$ cat config.mk
export PLATFORM = asap7
export DESIGN_NAME = vga_timing_gen
export DESIGN_NICKNAME = d
export VERILOG_FILES = /design/src/rtl/vga_pkg.sv /design/src/rtl/vga_axis_timer.sv /design/src/rtl/vga_timing_gen.sv
export SDC_FILE = /design/constraint.sdc
export NUM_CORES = 1
export LEC_CHECK = 0
export BUFFER_PORTS_ARGS = -buffer_cell BUFx4_ASAP7_75t_R
export CAP_MARGIN = 15
export CORE_MARGIN = 0.5
export CORE_UTILIZATION = 45
export CORNER = BC
export DETAILED_ROUTE_END_ITERATION = 8
export HOLD_SLACK_MARGIN = 10.0
export PLACE_DENSITY = 0.72
export SLEW_MARGIN = 20
export SYNTH_ARGS = -nofsm -noshare
export SYNTH_HDL_FRONTEND = slang
export SYNTH_SLANG_ARGS = --single-unit
export TNS_END_PERCENT = 20
$ cat constraint.sdc
# times in ps, capacitances in fF
create_clock -name clk -period 440 [get_ports clk]
set_input_delay 66 -clock clk [delete_from_list [all_inputs] [get_ports clk]]
set_output_delay 66 -clock clk [all_outputs]
set_load 10 [all_outputs]
$ cat src/rtl/vga_pkg.sv
`default_nettype none
// ============================================================================
// Module  : vga_pkg
// Purpose : Shared VGA 640x480@60 timing constants, derived totals and the
//           per-axis phase encoding.
// Revision: 1.0 - initial release
// ============================================================================
package vga_pkg;

  // Counter and output widths
  localparam int CNT_W = 10;
  localparam int COL_W = 10;
  localparam int ROW_W = 9;

  // Horizontal timing, in pixel clocks
  localparam int C_H_ACTIVE = 640;
  localparam int C_H_FP     = 16;
  localparam int C_H_SYNC   = 96;
  localparam int C_H_BP     = 48;
  localparam int C_H_TOTAL  = C_H_ACTIVE + C_H_FP + C_H_SYNC + C_H_BP;

  // Vertical timing, in lines
  localparam int C_V_ACTIVE = 480;
  localparam int C_V_FP     = 10;
  localparam int C_V_SYNC   = 2;
  localparam int C_V_BP     = 33;
  localparam int C_V_TOTAL  = C_V_ACTIVE + C_V_FP + C_V_SYNC + C_V_BP;

  // Region an axis counter currently sits in
  typedef enum logic [1:0] {
    ACTIVE = 2'd0,
    FRONT  = 2'd1,
    SYNC   = 2'd2,
    BACK   = 2'd3
  } phase_t;

endpackage
`default_nettype wire

$ cat src/rtl/vga_axis_timer.sv
`default_nettype none
// ============================================================================
// Module  : vga_axis_timer
// Purpose : One timing axis: a wrapping counter plus a phase tracker that
//           always names the region the counter is in.
// Revision: 1.0 - initial release
// ============================================================================
module vga_axis_timer
  import vga_pkg::*;
#(
  parameter int ACTIVE_LEN = C_H_ACTIVE,
  parameter int FP_LEN     = C_H_FP,
  parameter int SYNC_LEN   = C_H_SYNC,
  parameter int BP_LEN     = C_H_BP
) (
  input  logic             clk,
  input  logic             reset,
  input  logic             enable,
  output logic [CNT_W-1:0] cnt,
  output phase_t           phase,
  output logic             wrap
);

  localparam int TOTAL = ACTIVE_LEN + FP_LEN + SYNC_LEN + BP_LEN;

  // Last count value of each region; the phase moves on when leaving it
  localparam logic [CNT_W-1:0] LAST_ACTIVE = CNT_W'(ACTIVE_LEN - 1);
  localparam logic [CNT_W-1:0] LAST_FRONT  = CNT_W'(ACTIVE_LEN + FP_LEN - 1);
  localparam logic [CNT_W-1:0] LAST_SYNC   = CNT_W'(ACTIVE_LEN + FP_LEN + SYNC_LEN - 1);
  localparam logic [CNT_W-1:0] LAST_TOTAL  = CNT_W'(TOTAL - 1);

  phase_t phase_nxt;

  // Wrap fires on the enabled step out of the final count
  assign wrap = enable && (cnt == LAST_TOTAL);

  // Phase that matches the count value after the next enabled step
  always_comb begin
    phase_nxt = phase;
    if (cnt == LAST_ACTIVE) begin
      phase_nxt = FRONT;
    end else if (cnt == LAST_FRONT) begin
      phase_nxt = SYNC;
    end else if (cnt == LAST_SYNC) begin
      phase_nxt = BACK;
    end else if (cnt == LAST_TOTAL) begin
      phase_nxt = ACTIVE;
    end
  end

  // Counter and phase advance together so they can never disagree
  always_ff @(posedge clk or posedge reset) begin
    if (reset) begin
      cnt   <= '0;
      phase <= ACTIVE;
    end else if (enable) begin
      cnt   <= wrap ? '0 : cnt + 1'b1;
      phase <= phase_nxt;
    end
  end

endmodule
`default_nettype wire

$ cat src/rtl/vga_timing_gen.sv
`default_nettype none
// ============================================================================
// Module  : vga_timing_gen
// Purpose : VGA sync/blank generator. Two axis timers (pixel and line) feed a
//           single output register stage, so every output lags the counters
//           by one clock.
// Revision: 1.0 - initial release
// ============================================================================
module vga_timing_gen
  import vga_pkg::*;
#(
  parameter int H_ACTIVE = C_H_ACTIVE,
  parameter int H_FP     = C_H_FP,
  parameter int H_SYNC   = C_H_SYNC,
  parameter int H_BP     = C_H_BP,
  parameter int V_ACTIVE = C_V_ACTIVE,
  parameter int V_FP     = C_V_FP,
  parameter int V_SYNC   = C_V_SYNC,
  parameter int V_BP     = C_V_BP
) (
  input  logic             clk,
  input  logic             reset,
  output logic             h_sync,
  output logic             v_sync,
  output logic             disp_ena,
  output logic [COL_W-1:0] col,
  output logic [ROW_W-1:0] row,
  output logic             n_blank,
  output logic             n_sync,
  output logic             frame_start
);

  logic [CNT_W-1:0] h_cnt;
  logic [CNT_W-1:0] v_cnt;
  phase_t           h_phase;
  phase_t           v_phase;
  logic             h_wrap;
  logic             v_wrap;
  logic             disp_nxt;
  logic             sof_pending;

  // Pixel axis steps every clock
  vga_axis_timer #(
    .ACTIVE_LEN (H_ACTIVE),
    .FP_LEN     (H_FP),
    .SYNC_LEN   (H_SYNC),
    .BP_LEN     (H_BP)
  ) u_h_timer (
    .clk    (clk),
    .reset  (reset),
    .enable (1'b1),
    .cnt    (h_cnt),
    .phase  (h_phase),
    .wrap   (h_wrap)
  );

  // Line axis steps once per line, on the pixel wrap
  vga_axis_timer #(
    .ACTIVE_LEN (V_ACTIVE),
    .FP_LEN     (V_FP),
    .SYNC_LEN   (V_SYNC),
    .BP_LEN     (V_BP)
  ) u_v_timer (
    .clk    (clk),
    .reset  (reset),
    .enable (h_wrap),
    .cnt    (v_cnt),
    .phase  (v_phase),
    .wrap   (v_wrap)
  );

  assign disp_nxt = (h_phase == ACTIVE) && (v_phase == ACTIVE);

  // DAC blank follows the display enable; composite sync is not used
  assign n_blank = disp_ena;
  assign n_sync  = 1'b0;

  // Output stage; sof_pending is set whenever the counters are at (0,0),
  // i.e. straight out of reset and right after the frame wrap
  always_ff @(posedge clk or posedge reset) begin
    if (reset) begin
      h_sync      <= 1'b1;
      v_sync      <= 1'b1;
      disp_ena    <= 1'b0;
      col         <= '0;
      row         <= '0;
      frame_start <= 1'b0;
      sof_pending <= 1'b1;
    end else begin
      h_sync      <= (h_phase != SYNC);
      v_sync      <= (v_phase != SYNC);
      disp_ena    <= disp_nxt;
      col         <= disp_nxt ? COL_W'(h_cnt) : '0;
      row         <= disp_nxt ? ROW_W'(v_cnt) : '0;
      frame_start <= sof_pending;
      sof_pending <= v_wrap;
    end
  end

endmodule
`default_nettype wire

Word level (Yosys, flattened, before mapping)
Index checks and enable logic that the tools add are counted.
{ "op_classes": {"addsub": 2, "n_mux": 12, "reduce_logical": 7, "eq_ne": 10} }
{ "ops": {"columns": ["cell", "count"], "rows": [
  ["== test 10 bit, second input constant", 5],
  ["== test 10 x 9 -> 1 bit, second input constant", 3],
  ["2-to-1 mux 10 bit", 3],
  ["adder 10 x 1 -> 10 bit, second input constant", 2],
  ["2-to-1 mux 2 bit", 8],
  ["2-to-1 mux 9 bit", 1],
  ["nonzero test 4 bit", 2],
  ["zero test 2 bit", 2],
  ["inequality test 2 bit, second input constant", 2],
  ["logical AND 1 bit", 2],
  ["AND reduction 2 bit", 1]
]} }
{ "totals": {"wordCells": 42, "output_inout_bits": 25, "input_bits": 2, "register_bits": 48} }

Logic depth before layout (Yosys ltp)
Gate-level depths: netlist of the first run.
{ "depth": {"ltp_word": 5, "mapped_depth": 7, "mapped_depth_nobuf": 5} }

Cells and area by module
From an unflattened synthesis of the first run, not the netlist that was laid out.
{ "hier_totals": {"cells_unflattened": 249, "hier_area_um2": 34.861} }
{ "by_module_without_submodules": {"columns": ["mod", "area_each_um2", "instances", "cells_per_inst", "seq_area_each_um2"], "rows": [
  ["vga_timing_gen", 13.632, 1, 99, 9.098],
  ["vga_axis_timer (u_v_timer)", 10.702, 1, 75, 4.549],
  ["vga_axis_timer (u_h_timer)", 10.527, 1, 75, 4.549]
]} }

Least setup slack after synthesis of the first run
Ideal clock, no wire load.
{ "synth_timing": {"path_type": "register to register", "start": "reg u_h_timer.cnt[0]", "end": "reg u_v_timer.cnt[4]", "setup_slack_ps": 210.3, "arrival_ps": 215.0, "synth_period_minus_slack_ps": 229.7, "setup_ps": 14.7, "path_stages_with_launch": 7, "t_required_ps": 425.3, "n_path_buf": 1, "path_cell_list": "DFFASRHQNx1 > OR5x1 > OR5x1 > BUFx3 > OR4x1 > OR2x2 > XOR2x2"} }
{ "synth_between": {"elab_chain_len": 3} }
{ "synth_rtl": {"columns": ["element", "line_no", "text"], "rows": [
  ["from (decl)", "vga_axis_timer.sv:19", "output logic [CNT_W-1:0] cnt,"],
  ["from (signal assigned)", "vga_axis_timer.sv:57", "cnt <= wrap ? '0 : cnt + 1'b1;"],
  ["== test 10 bit *", "vga_axis_timer.sv:35", "assign wrap = enable && (cnt == LAST_TOTAL);"],
  ["logical AND 1 bit", "vga_axis_timer.sv:35", null],
  ["2-to-1 mux 10 bit", "vga_axis_timer.sv:57", null],
  ["to (signal assigned)", "vga_axis_timer.sv:57", null],
  ["to (decl)", "vga_axis_timer.sv:19", null]
]} }
Every way passes the cells marked *; elsewhere a longest branch is shown, timed or not.
A chain may end at the register's enable or synchronous reset.

Final worst setup path of the first run
Ends and elaborated chain as after synthesis.

==> reports/results.tsv, run 1 <==
stage	metric	value	unit
status	outcome	completed	
critical_path	Reg2Reg Launch Point	u_h_timer.cnt[0]$_DFF_PP0_	
sta	min cycle time layout	282.1	ps
clock_tree	clk slew on worst S/H paths	33	ps
synthesis	FF+latch count, synth	48	
routing	M4 wire len	33	um
routing	DR pass1 iterations	4	
routing	M3 WL post-DR	201	um
routing	uppermost layer routed	M5	
floorplan	Initial Util	0.4673	
routing	drt wl/cell	1.247	um
floorplan	io pins	27	
critical_path	critical path type	register to register	
clock_tree	H-tree depth	2	
placement	pre-CTS setup slack	166.1	ps
hold_path	Hold Startpoint	sof_pending$_DFF_PP1_	
synthesis	Synth Instances	202	
critical_path	WP data required	469	ps
synthesis	ranking of synthesized cells by area	DFFASRHQNx1 (58%), NOR2x1 (7.8%), INVx1 (5.9%)	
clock_tree	post-CTS sizing	0	
clock_tree	Num CTS Buffers	5	
power_and_ir_drop	Tot Pwr	188.0	uW
clock_tree	postcts setup bufs	0	
floorplan	die area	87.16	um2
sta	Max-slew headroom	0.4213	
critical_path	R2R cell count	5	
critical_path	Worst R2R Setup Slack	158	ps
global_route	largest net degree at the start of global routing	31	
synthesis	Mapped Area	31.27	um2
critical_path	worst-path maximum fanout	11	
routing	DR vias	1822	
floorplan	Row Count	30	
clock_tree	Worst-Skew Late Latency	42	ps
power_and_ir_drop	pwr dens	4998	nW/um2
clock_tree	CTS tree	done	
power_and_ir_drop	peak supply drop	1.568	mV
job	Max-Cap Viols	0	
global_route	gr ovfl total	0	
synthesis	syn_area_per_cell	0.1548	um2
layout	share of layout cells above drive strength 1	0.2096	
sta	Final Max Tran Viols	0	
layout	Area Overhead vs Synth	20.28	%
routing	drt drc	0	
critical_path	Startpoint Class	register	
sta	Max Clk Rate	3544	MHz
sta	post-route setup slack	157.9	ps
routing	Post-DRT Antenna Nets	0	
critical_path	WP data arrival	311	ps
sta	final hold vios	0	
layout	most frequent cells in the layout	DFFASRHQNx1 (48), TIEHIx1 (48), INVx1 (42), NOR2x1 (28), BUFx4 (25)	
routing	Routed WL	414	um
sta	RSZ-0062 raised after global routing	false	
routing	DRT iter0 DRCs	63	
clock_tree	Sink Count	48	
placement	Port Buffers	25	
synthesis	sequential area share after synthesis	0.5818	
floorplan	Die Ht	9.336	um
routing	routed vias/inst	5.488	
critical_path	reg-to-reg endpoint	u_v_timer.cnt[4]$_DFFE_PP0P_	
layout	# nets final	273	
global_route	first-pass GRT wire length	710	um
hold_path	hold depth	1	
floorplan	Core Region	66.92	um2
clock_tree	Hold Buf Count CTS	0	
layout	Antenna Cells	0	
hold_path	worst hold endpoint	frame_start$_DFF_PP0_	
critical_path	CP Capture Type	register	
placement	DP HPWL	312.4	um
routing	M2 WL	167	um
synthesis	YS warnings	1	
sta	Tcrit/Tclk final	0.6412	
hold_path	HP Class	register to register	
sta	Setup TNS Final	0	ps
clock_tree	root buffer selected by CTS	BUFx2	
global_route	vias in the first global route	1589	
clock_tree	CTS Buffer Depth	2	
power_and_ir_drop	Static Leak	17.04	nW
global_route	GRT Resource Usage Total	0.06296	
placement	GPL Wtd Cong	0.4975	
sta	worst slew pin tran	185.2	ps
sta	Final Skew	4.569	ps
synthesis	post-synth cell types	25	
floorplan	DIE WIDTH	9.336	um
sta	final setup violation count	0	
synthesis	cell taking the most area after synthesis	DFFASRHQNx1	
synthesis	Synth top area share	0.5818	
worst max-delay path by stage:
stage,start,endpoint,slack (ps),cells after the start
global placement,u_h_timer.cnt[0]$_DFF_PP0_,u_v_timer.cnt[4]$_DFFE_PP0P_,170,5
floorplan,u_h_timer.cnt[0]$_DFF_PP0_,u_v_timer.cnt[4]$_DFFE_PP0P_,210,6
finish,u_h_timer.cnt[0]$_DFF_PP0_,u_v_timer.cnt[4]$_DFFE_PP0P_,158,5
detailed placement,u_h_timer.cnt[0]$_DFF_PP0_,u_v_timer.cnt[4]$_DFFE_PP0P_,166,5
global route,u_h_timer.cnt[0]$_DFF_PP0_,u_v_timer.cnt[4]$_DFFE_PP0P_,153,5
CTS,u_h_timer.cnt[0]$_DFF_PP0_,u_v_timer.cnt[4]$_DFFE_PP0P_,160,5
area by class of cell:
cell class | count | area [um2]
Tap cell | 60 | 1.750
Sequential cell | 48 | 18.20
Tie cell | 49 | 2.143
Timing Repair Buffer | 26 | 2.639
Inverter | 42 | 1.837
Fill cell | 356 | 29.31
Multi-Input combinational cell | 99 | 10.34
Clock inverter | 2 | 0.1750
Clock buffer | 6 | 0.5395
worst max-delay path: stages (launching register included):
cell and delay (ps):
DFFASRHQNx1 64, OR5x1 60, OR5x1 59, OR4x1 37
OR2x2 22, XOR2x2 24
through the flow:
step / util / hold WS (ps) / instances / area [um2]
floorplan: - / 30.83 / 249 / 33.33
detailed placement: 0.5514 / 31.62 / 324 / 36.90
finish: 0.5621 / 31.48 / 332 / 37.62
global placement: 0.5514 / 31.30 / 324 / 36.90
global route: 0.5621 / 31.94 / 332 / 37.62
CTS: 0.5621 / 31.74 / 332 / 37.62
synth_stat cells, drive strengths merged:
| library cell | number |
|---|---|
| TIEHI | 1 |
| AND3 | 4 |
| XNOR2 | 6 |
| INV | 42 |
| AND4 | 2 |
| AO31 | 1 |
| OA21 | 1 |
| XOR2 | 7 |
| TIELO | 1 |
| AND5 | 3 |
| NAND2 | 8 |
| OA211 | 1 |
| AO33 | 1 |
| OAI21 | 5 |
| OR2 | 3 |
| NOR2 | 28 |
| OR4 | 5 |
| AO21 | 4 |
| AO32 | 2 |
| OR3 | 12 |
| OR5 | 3 |
| AND2 | 3 |
| DFFASRHQN | 48 |
| BUF | 11 |
layer usage:
metal,up-vias,track usage
M7,-,0
M6,0,0
M5,0,0.02203
M4,15,0.02161
M3,82,0.1176
M2,1014,0.1506
M1,711,-
cell families (layout without fill, tap and decap cells):
kind of cell | after synthesis | count (layout) | synth area share
XOR/XNOR | 13 | 13 | 0.06667
AO/OA/AOI/OAI | 15 | 15 | 0.05641
AND/OR/NAND/NOR | 71 | 71 | 0.2075
other | 2 | 49 | 0.002797
flip-flops | 48 | 48 | 0.5818
buffers and inverters | 53 | 76 | 0.08485
registers in the layout (all words and copies together) (netlist names):
signal and count:
disp_ena 1, row 9, frame_start 1, u_v_timer.phase 2, u_v_timer.cnt 10, sof_pending 1, u_h_timer.phase 2, v_sync 1
u_h_timer.cnt 10, col 10, h_sync 1
report_power, final:
group          switching, mW  total [mW]  internal [mW]
registers                  0      0.0970         0.0970
clock network         0.0537      0.0827         0.0290
logic                0.00778     0.00836       0.000565
total                 0.0615       0.188          0.127
No activity file was read; power rests on OpenSTA's default activity.
==> run 2, diff against run 1 <==
==> constraint.sdc (replaced) <==
# times in ps, capacitances in fF
create_clock -name clk -period 290 [get_ports clk]
set_input_delay 43.5 -clock clk [delete_from_list [all_inputs] [get_ports clk]]
set_output_delay 43.5 -clock clk [all_outputs]
set_load 10 [all_outputs]
==> run 2 against run 1 <==
Clock skew increased by 0.42 ps. Critical path depth unchanged. Count of clock-buffer cells in the layout decreased by 1. Final cell count increased by 0.90%. Sequential power increased by 52%. Die area unchanged. Register-to-register slack got worse by 120 ps. Total power increased by 48%. Utilization increased by 0.26 points. Via count increased by 2.6%. Highest routed layer unchanged. Global-route usage increased by 0.49 points. Setup slack got worse by 120 ps. Largest cell class unchanged.
==> reports/results.tsv, run 2 (synthesis results as in run 1) <==
stage	metric	value	unit	change
clock_tree	Hold Buf Count CTS	0		unchanged
sta	final hold vios	0		unchanged
global_route	GRT Resource Usage Total	0.06785		+0.004891
critical_path	worst-path maximum fanout	9		-2
routing	DR pass1 iterations	2		-2
layout	area occupied by multi-input gates	10.34	um2	unchanged
critical_path	Reg2Reg Launch Point	u_h_timer.cnt[0]$_DFF_PP0_		
critical_path	slowest stage cell on the critical path	DFFASRHQNx1		
critical_path	CP Capture Type	register		
layout	Antenna Cells	0		unchanged
status	outcome	completed		
layout	final core utilization	0.5647		+0.002614
clock_tree	Sink Count	48		unchanged
critical_path	Worst path max stage delay	63	ps	about the same
critical_path	WP data required	319	ps	-150 ps
routing	DR vias	1869		+2.6%
critical_path	Crit path top cell by count	OR5x1		
placement	Port Buffers	25		unchanged
power_and_ir_drop	peak supply drop	1.962	mV	+25%
clock_tree	clk slew on worst S/H paths	35	ps	+2 ps
sta	Final Max Tran Viols	0		unchanged
clock_tree	Num CTS Buffers	5		unchanged
clock_tree	CTS tree	done		
sta	Tcrit/Tclk final	0.8646		+0.2234
power_and_ir_drop	pwr dens	7340	nW/um2	+47%
routing	routed vias/inst	5.579		+1.7%
layout	share of layout cells above drive strength 1	0.2182		+0.008623
sta	min cycle time layout	250.7	ps	-31.39 ps
routing	Post-DRT Antenna Nets	0		unchanged
global_route	gr ovfl total	0		unchanged
sta	final setup violation count	0		unchanged
routing	DRT iter0 DRCs	35		-44%
sta	Max-slew headroom	0.5039		+0.08259
critical_path	WP buf/inv	0		unchanged
placement	DP HPWL	326.2	um	+4.4%
clock_tree	CTS Buffer Depth	2		unchanged
floorplan	Row Count	30		unchanged
critical_path	WP data arrival	280	ps	-31 ps
critical_path	CP top delay family	simple AND/OR/NAND/NOR gates		
layout	most frequent cells in the layout	DFFASRHQNx1 (48), TIEHIx1 (48), INVx1 (42), NOR2x1 (28), BUFx4 (25)		
floorplan	die area	87.16	um2	unchanged
routing	drt wl/cell	1.307	um	+4.8%
sta	worst slew pin tran	158.8	ps	-26.43 ps
layout	Area Overhead vs Synth	20.84	%	
layout	# nets final	276		+1.1%
routing	Routed WL	438	um	+5.8%
clock_tree	Worst-Skew Late Latency	43	ps	about the same
sta	Max Clk Rate	3988	MHz	+13%
critical_path	critical path type	register to register		
global_route	largest net degree at the start of global routing	21		-32%
layout	# fillers	334		-6.2%
hold_path	HP Class	primary input to async pin		
layout	flip-flop and latch area	18.20	um2	unchanged
critical_path	Startpoint Class	register		
critical_path	crit-path cells	OR5x1 > OR5x1 > OR4x1 > OR2x2 > XOR2x2		
floorplan	Die Ht	9.336	um	unchanged
layout	biggest regs	col: 10 flops, u_h_timer.cnt: 10 flops, u_v_timer.cnt: 10 flops		
clock_tree	post-CTS sizing	0		unchanged
sta	worst hold slack	23.15	ps	-8.337 ps
floorplan	DIE WIDTH	9.336	um	unchanged
clock_tree	H-tree depth	2		unchanged
routing	drt drc	0		unchanged
critical_path	Worst Setup SP	u_h_timer.cnt[0]$_DFF_PP0_		
global_route	vias in the first global route	1729		+8.8%
floorplan	Core Region	66.92	um2	unchanged
sta	RSZ-0062 raised after global routing	false		
floorplan	Initial Util	0.4673		unchanged
floorplan	io pins	27		unchanged
job	Max-Cap Viols	0		unchanged
power_and_ir_drop	Static Leak	17.28	nW	+1.4%
global_route	first-pass GRT wire length	753	um	+6.1%
sta	Final Skew	4.993	ps	+0.4238 ps
clock_tree	root buffer selected by CTS	BUFx2		
clock_tree	postcts setup bufs	0		unchanged
sta	Setup TNS Final	0	ps	unchanged
placement	GPL Wtd Cong	0.4960		-0.30%
==> run 2: path summary, 6_finish.rpt <==
check	cells after the start	slack (ps)	to
setup / recovery	5	39	u_v_timer.cnt[4]$_DFFE_PP0P_
hold / removal	2	23	col[9]$_DFF_PP0_
setup reg to reg	5	39	u_v_timer.cnt[4]$_DFFE_PP0P_
hold reg to reg	1	28	frame_start$_DFF_PP0_
max in group asynchronous	3	199	u_h_timer.cnt[1]$_DFF_PP0_
min in group clk	1	28	frame_start$_DFF_PP0_
==> run 2: per-layer routing <==
metal / wire [um] / part of all wire / track usage / vias up
M2: 160 / 0.37 / 0.1549 / 1045
M4: 38 / 0.087 / 0.02161 / 14
M7: 0 / 0 / 0 / -
M5: 13 / 0.030 / 0.02594 / 0
M1: - / - / - / 717
M6: 0 / 0 / 0 / 0
M3: 226 / 0.52 / 0.1325 / 93
==> run 2: cell type report <==
type | instances | share of cell area
Clock buffer | 5 | 0.009645
Inverter | 42 | 0.04861
Tie cell | 49 | 0.05671
Sequential cell | 48 | 0.4815
Timing Repair Buffer | 29 | 0.07677
Clock inverter | 3 | 0.006944
Multi-Input combinational cell | 99 | 0.2735
Tap cell | 60 | 0.04630
==> run 2: power breakdown <==
part,internal [mW],leakage (nW),switching (mW),total (mW)
sequential,0.147,5.03,0,0.147
clock,0.0314,0.413,0.0857,0.117
combinational,0.00119,11.8,0.0119,0.0131
==> run 2: per-stage QoR <==
stage | instances | worst slack [ps] | area (um2) | power, mW
2_1_floorplan | 249 | 60.32 | 33.33 | 0.1632
3_3_place_gp | 327 | 48.67 | 37.16 | 0.1649
3_5_place_dp | 327 | 46.06 | 37.16 | 0.1650
4_1_cts | 335 | 38.45 | 37.79 | 0.2785
5_1_grt | 335 | 32.96 | 37.79 | 0.2868
6_report | 335 | 39.26 | 37.79 | 0.2774
==> run 3, diff against run 2 <==
--- a/config.mk
+++ b/config.mk
@@ -13,6 +13,7 @@
 export DETAILED_ROUTE_END_ITERATION = 8
 export HOLD_SLACK_MARGIN = 10.0
 export PLACE_DENSITY = 0.72
+export REMOVE_ABC_BUFFERS = 1
 export SLEW_MARGIN = 20
 export SYNTH_ARGS = -nofsm -noshare
 export SYNTH_HDL_FRONTEND = slang
==> run 3 against run 2 <==
Sequential share of layout area decreased by 0.074 points. Total power grew 3.4%. Utilization grew 0.087 points. Maximum frequency fell by 0.24%. Clock skew fell by 1.2 ps. Critical path depth unchanged. Flip-flop and latch count did not move. Clock power up 9%. Final cell count decreased by 0.30%. First-iteration DRC count grew to 2.7 times the previous value. Setup slack lost 0.61 ps.
==> reports/results.tsv, run 3 (synthesis results as in run 1) <==
stage	metric	value	unit	change
floorplan	Die Ht	9.336	um	unchanged
placement	DP HPWL	296.8	um	-9.0%
layout	Area Overhead vs Synth	21.03	%	
routing	M2 WL	159	um	-0.63%
critical_path	Crit path top cell by count	OR5x1		
routing	drt wl/cell	1.222	um	-6.6%
critical_path	Startpoint Class	register		
sta	Setup TNS Final	0	ps	unchanged
global_route	gr ovfl total	0		unchanged
critical_path	R2R cell count	5		unchanged
critical_path	CP Capture Type	register		
clock_tree	clk slew on worst S/H paths	31	ps	-4 ps
power_and_ir_drop	pwr dens	7577	nW/um2	+3.2%
critical_path	critical path type	register to register		
sta	Tcrit/Tclk final	0.8667		+0.002098
sta	worst slew pin tran	160.7	ps	+1.933 ps
layout	share of layout cells above drive strength 1	0.2153		-0.002853
floorplan	io pins	27		unchanged
sta	final hold vios	0		unchanged
layout	# nets final	275		-0.36%
critical_path	crit-path cells	OR5x1 > OR5x1 > OR4x1 > OR2x2 > XOR2x2		
routing	DR vias	1826		-2.3%
routing	Post-DRT Antenna Nets	0		unchanged
sta	final setup violation count	0		unchanged
critical_path	slowest stage cell on the critical path	DFFASRHQNx1		
critical_path	reg-to-reg endpoint	u_v_timer.cnt[4]$_DFFE_PP0P_		
status	outcome	completed		
sta	post-route setup slack	38.65	ps	-0.6084 ps
clock_tree	Worst-Skew Late Latency	41	ps	-2 ps
sta	RSZ-0062 raised after global routing	false		
sta	Final Max Tran Viols	0		unchanged
power_and_ir_drop	Static Leak	17.37	nW	+0.50%
placement	GPL Wtd Cong	0.5177		+4.4%
floorplan	DIE WIDTH	9.336	um	unchanged
layout	Antenna Cells	0		unchanged
placement	Port Buffers	25		unchanged
clock_tree	post-CTS sizing	0		unchanged
sta	Final Skew	3.822	ps	-1.171 ps
routing	routed vias/inst	5.467		-2.0%
critical_path	Worst Setup EP	u_v_timer.cnt[4]$_DFFE_PP0P_		
global_route	vias in the first global route	1513		-12%
layout	biggest regs	col: 10 flops, u_h_timer.cnt: 10 flops, u_v_timer.cnt: 10 flops		
critical_path	Worst R2R Setup Slack	39	ps	about the same
floorplan	Row Count	30		unchanged
global_route	GRT Resource Usage Total	0.06088		-0.006970
job	Max-Cap Viols	0		unchanged
clock_tree	Sink Count	48		unchanged
layout	most frequent cells in the layout	DFFASRHQNx1 (48), TIEHIx1 (48), INVx1 (42), NOR2x1 (28), BUFx4 (25)		
floorplan	Initial Util	0.4673		unchanged
critical_path	Worst Setup SP	u_h_timer.cnt[0]$_DFF_PP0_		
global_route	first-pass GRT wire length	677	um	-10%
routing	Routed WL	408	um	-6.8%
routing	M4 wire len	35	um	-7.9%
routing	M3 WL post-DR	200	um	-12%
clock_tree	H-tree depth	2		unchanged
clock_tree	postcts setup bufs	0		unchanged
global_route	largest net degree at the start of global routing	36		+71%
clock_tree	CTS tree	done		
layout	# fillers	361		+8.1%
routing	DRT iter0 DRCs	96		+170%
clock_tree	root buffer selected by CTS	BUFx2		
clock_tree	Hold Buf Count CTS	0		unchanged
sta	Max Clk Rate	3979	MHz	-0.24%
floorplan	die area	87.16	um2	unchanged
routing	DR pass1 iterations	3		+1
placement	pre-CTS setup slack	45.73	ps	-0.3255 ps
layout	final core utilization	0.5656		+0.0008710
sta	Max-slew headroom	0.4978		-0.006040
critical_path	worst-path maximum fanout	9		unchanged
clock_tree	CTS Buffer Depth	2		unchanged
floorplan	Core Region	66.92	um2	unchanged
hold_path	HP Class	primary input to async pin		
critical_path	Reg2Reg Launch Point	u_h_timer.cnt[0]$_DFF_PP0_		
power_and_ir_drop	peak supply drop	2.546	mV	+30%
critical_path	WP data required	319	ps	about the same
clock_tree	Num CTS Buffers	5		unchanged
critical_path	WP data arrival	281	ps	about the same
critical_path	Worst path max stage delay	63	ps	about the same
sta	min cycle time layout	251.3	ps	+0.6084 ps
routing	drt drc	0		unchanged
-- run 3: changes by cell type in the layout (fill, tap and decap cells not counted) --
cell / previous run / this run
BUFx8: 0 / 1
BUFx3: 4 / 2
BUFx6f: 0 / 1
INVx4: 1 / 0
-- run 3: cell type report --
| class | instances | area [um2] | share of cell area |
|---|---|---|---|
| Timing Repair Buffer | 28 | 2.872 | 0.07589 |
| Clock inverter | 2 | 0.1750 | 0.004622 |
| Tap cell | 60 | 1.750 | 0.04622 |
| Sequential cell | 48 | 18.20 | 0.4807 |
| Inverter | 42 | 1.837 | 0.04854 |
| Clock buffer | 6 | 0.5395 | 0.01425 |
| Multi-Input combinational cell | 99 | 10.34 | 0.2731 |
| Tie cell | 49 | 2.143 | 0.05663 |
-- run 3: how the worst min path moves through the flow --
| stage | start | endpoint | slack [ps] | cells past startpoint |
|---|---|---|---|---|
| CTS | reset | row[4]$_DFF_PP0_ | 22 | 2 |
| floorplan | sof_pending$_DFF_PP1_ | frame_start$_DFF_PP0_ | 31 | 1 |
| global placement | sof_pending$_DFF_PP1_ | frame_start$_DFF_PP0_ | 31 | 1 |
| detailed placement | sof_pending$_DFF_PP1_ | frame_start$_DFF_PP0_ | 32 | 1 |
| finish | reset | row[7]$_DFF_PP0_ | 21 | 2 |
| global route | reset | row[7]$_DFF_PP0_ | 20 | 2 |
-- run 3: stage by stage --
step	total power, mW	hold slack [ps]	area (um2)	instances
6_report	0.2868	21.28	37.85	334
5_1_grt	0.2963	19.63	37.85	334
4_1_cts	0.2891	21.74	37.85	334
3_5_place_dp	0.1648	31.83	37.14	326
3_3_place_gp	0.1648	31.19	37.14	326
2_1_floorplan	0.1629	30.83	32.51	238
-- run 3: critical path, delay by kind of cell (launching register included) --
family,cells,cell delay [ps]
simple gates,4,150
flops,1,63
xor+xnor,1,24
-- run 3: metal layers --
metal,vias up,GRT usage,part of all wire
M1,715,-,-
M3,94,0.1129,0.49
M5,0,0.02203,0.029
M4,17,0.02677,0.086
M7,-,0,0
M2,1000,0.1405,0.39
M6,0,0,0
-- run 3: where the power goes --
part           switching (mW)  internal [mW]
Sequential                  0          0.147
Combinational          0.0118        0.00115
Clock                  0.0823         0.0444
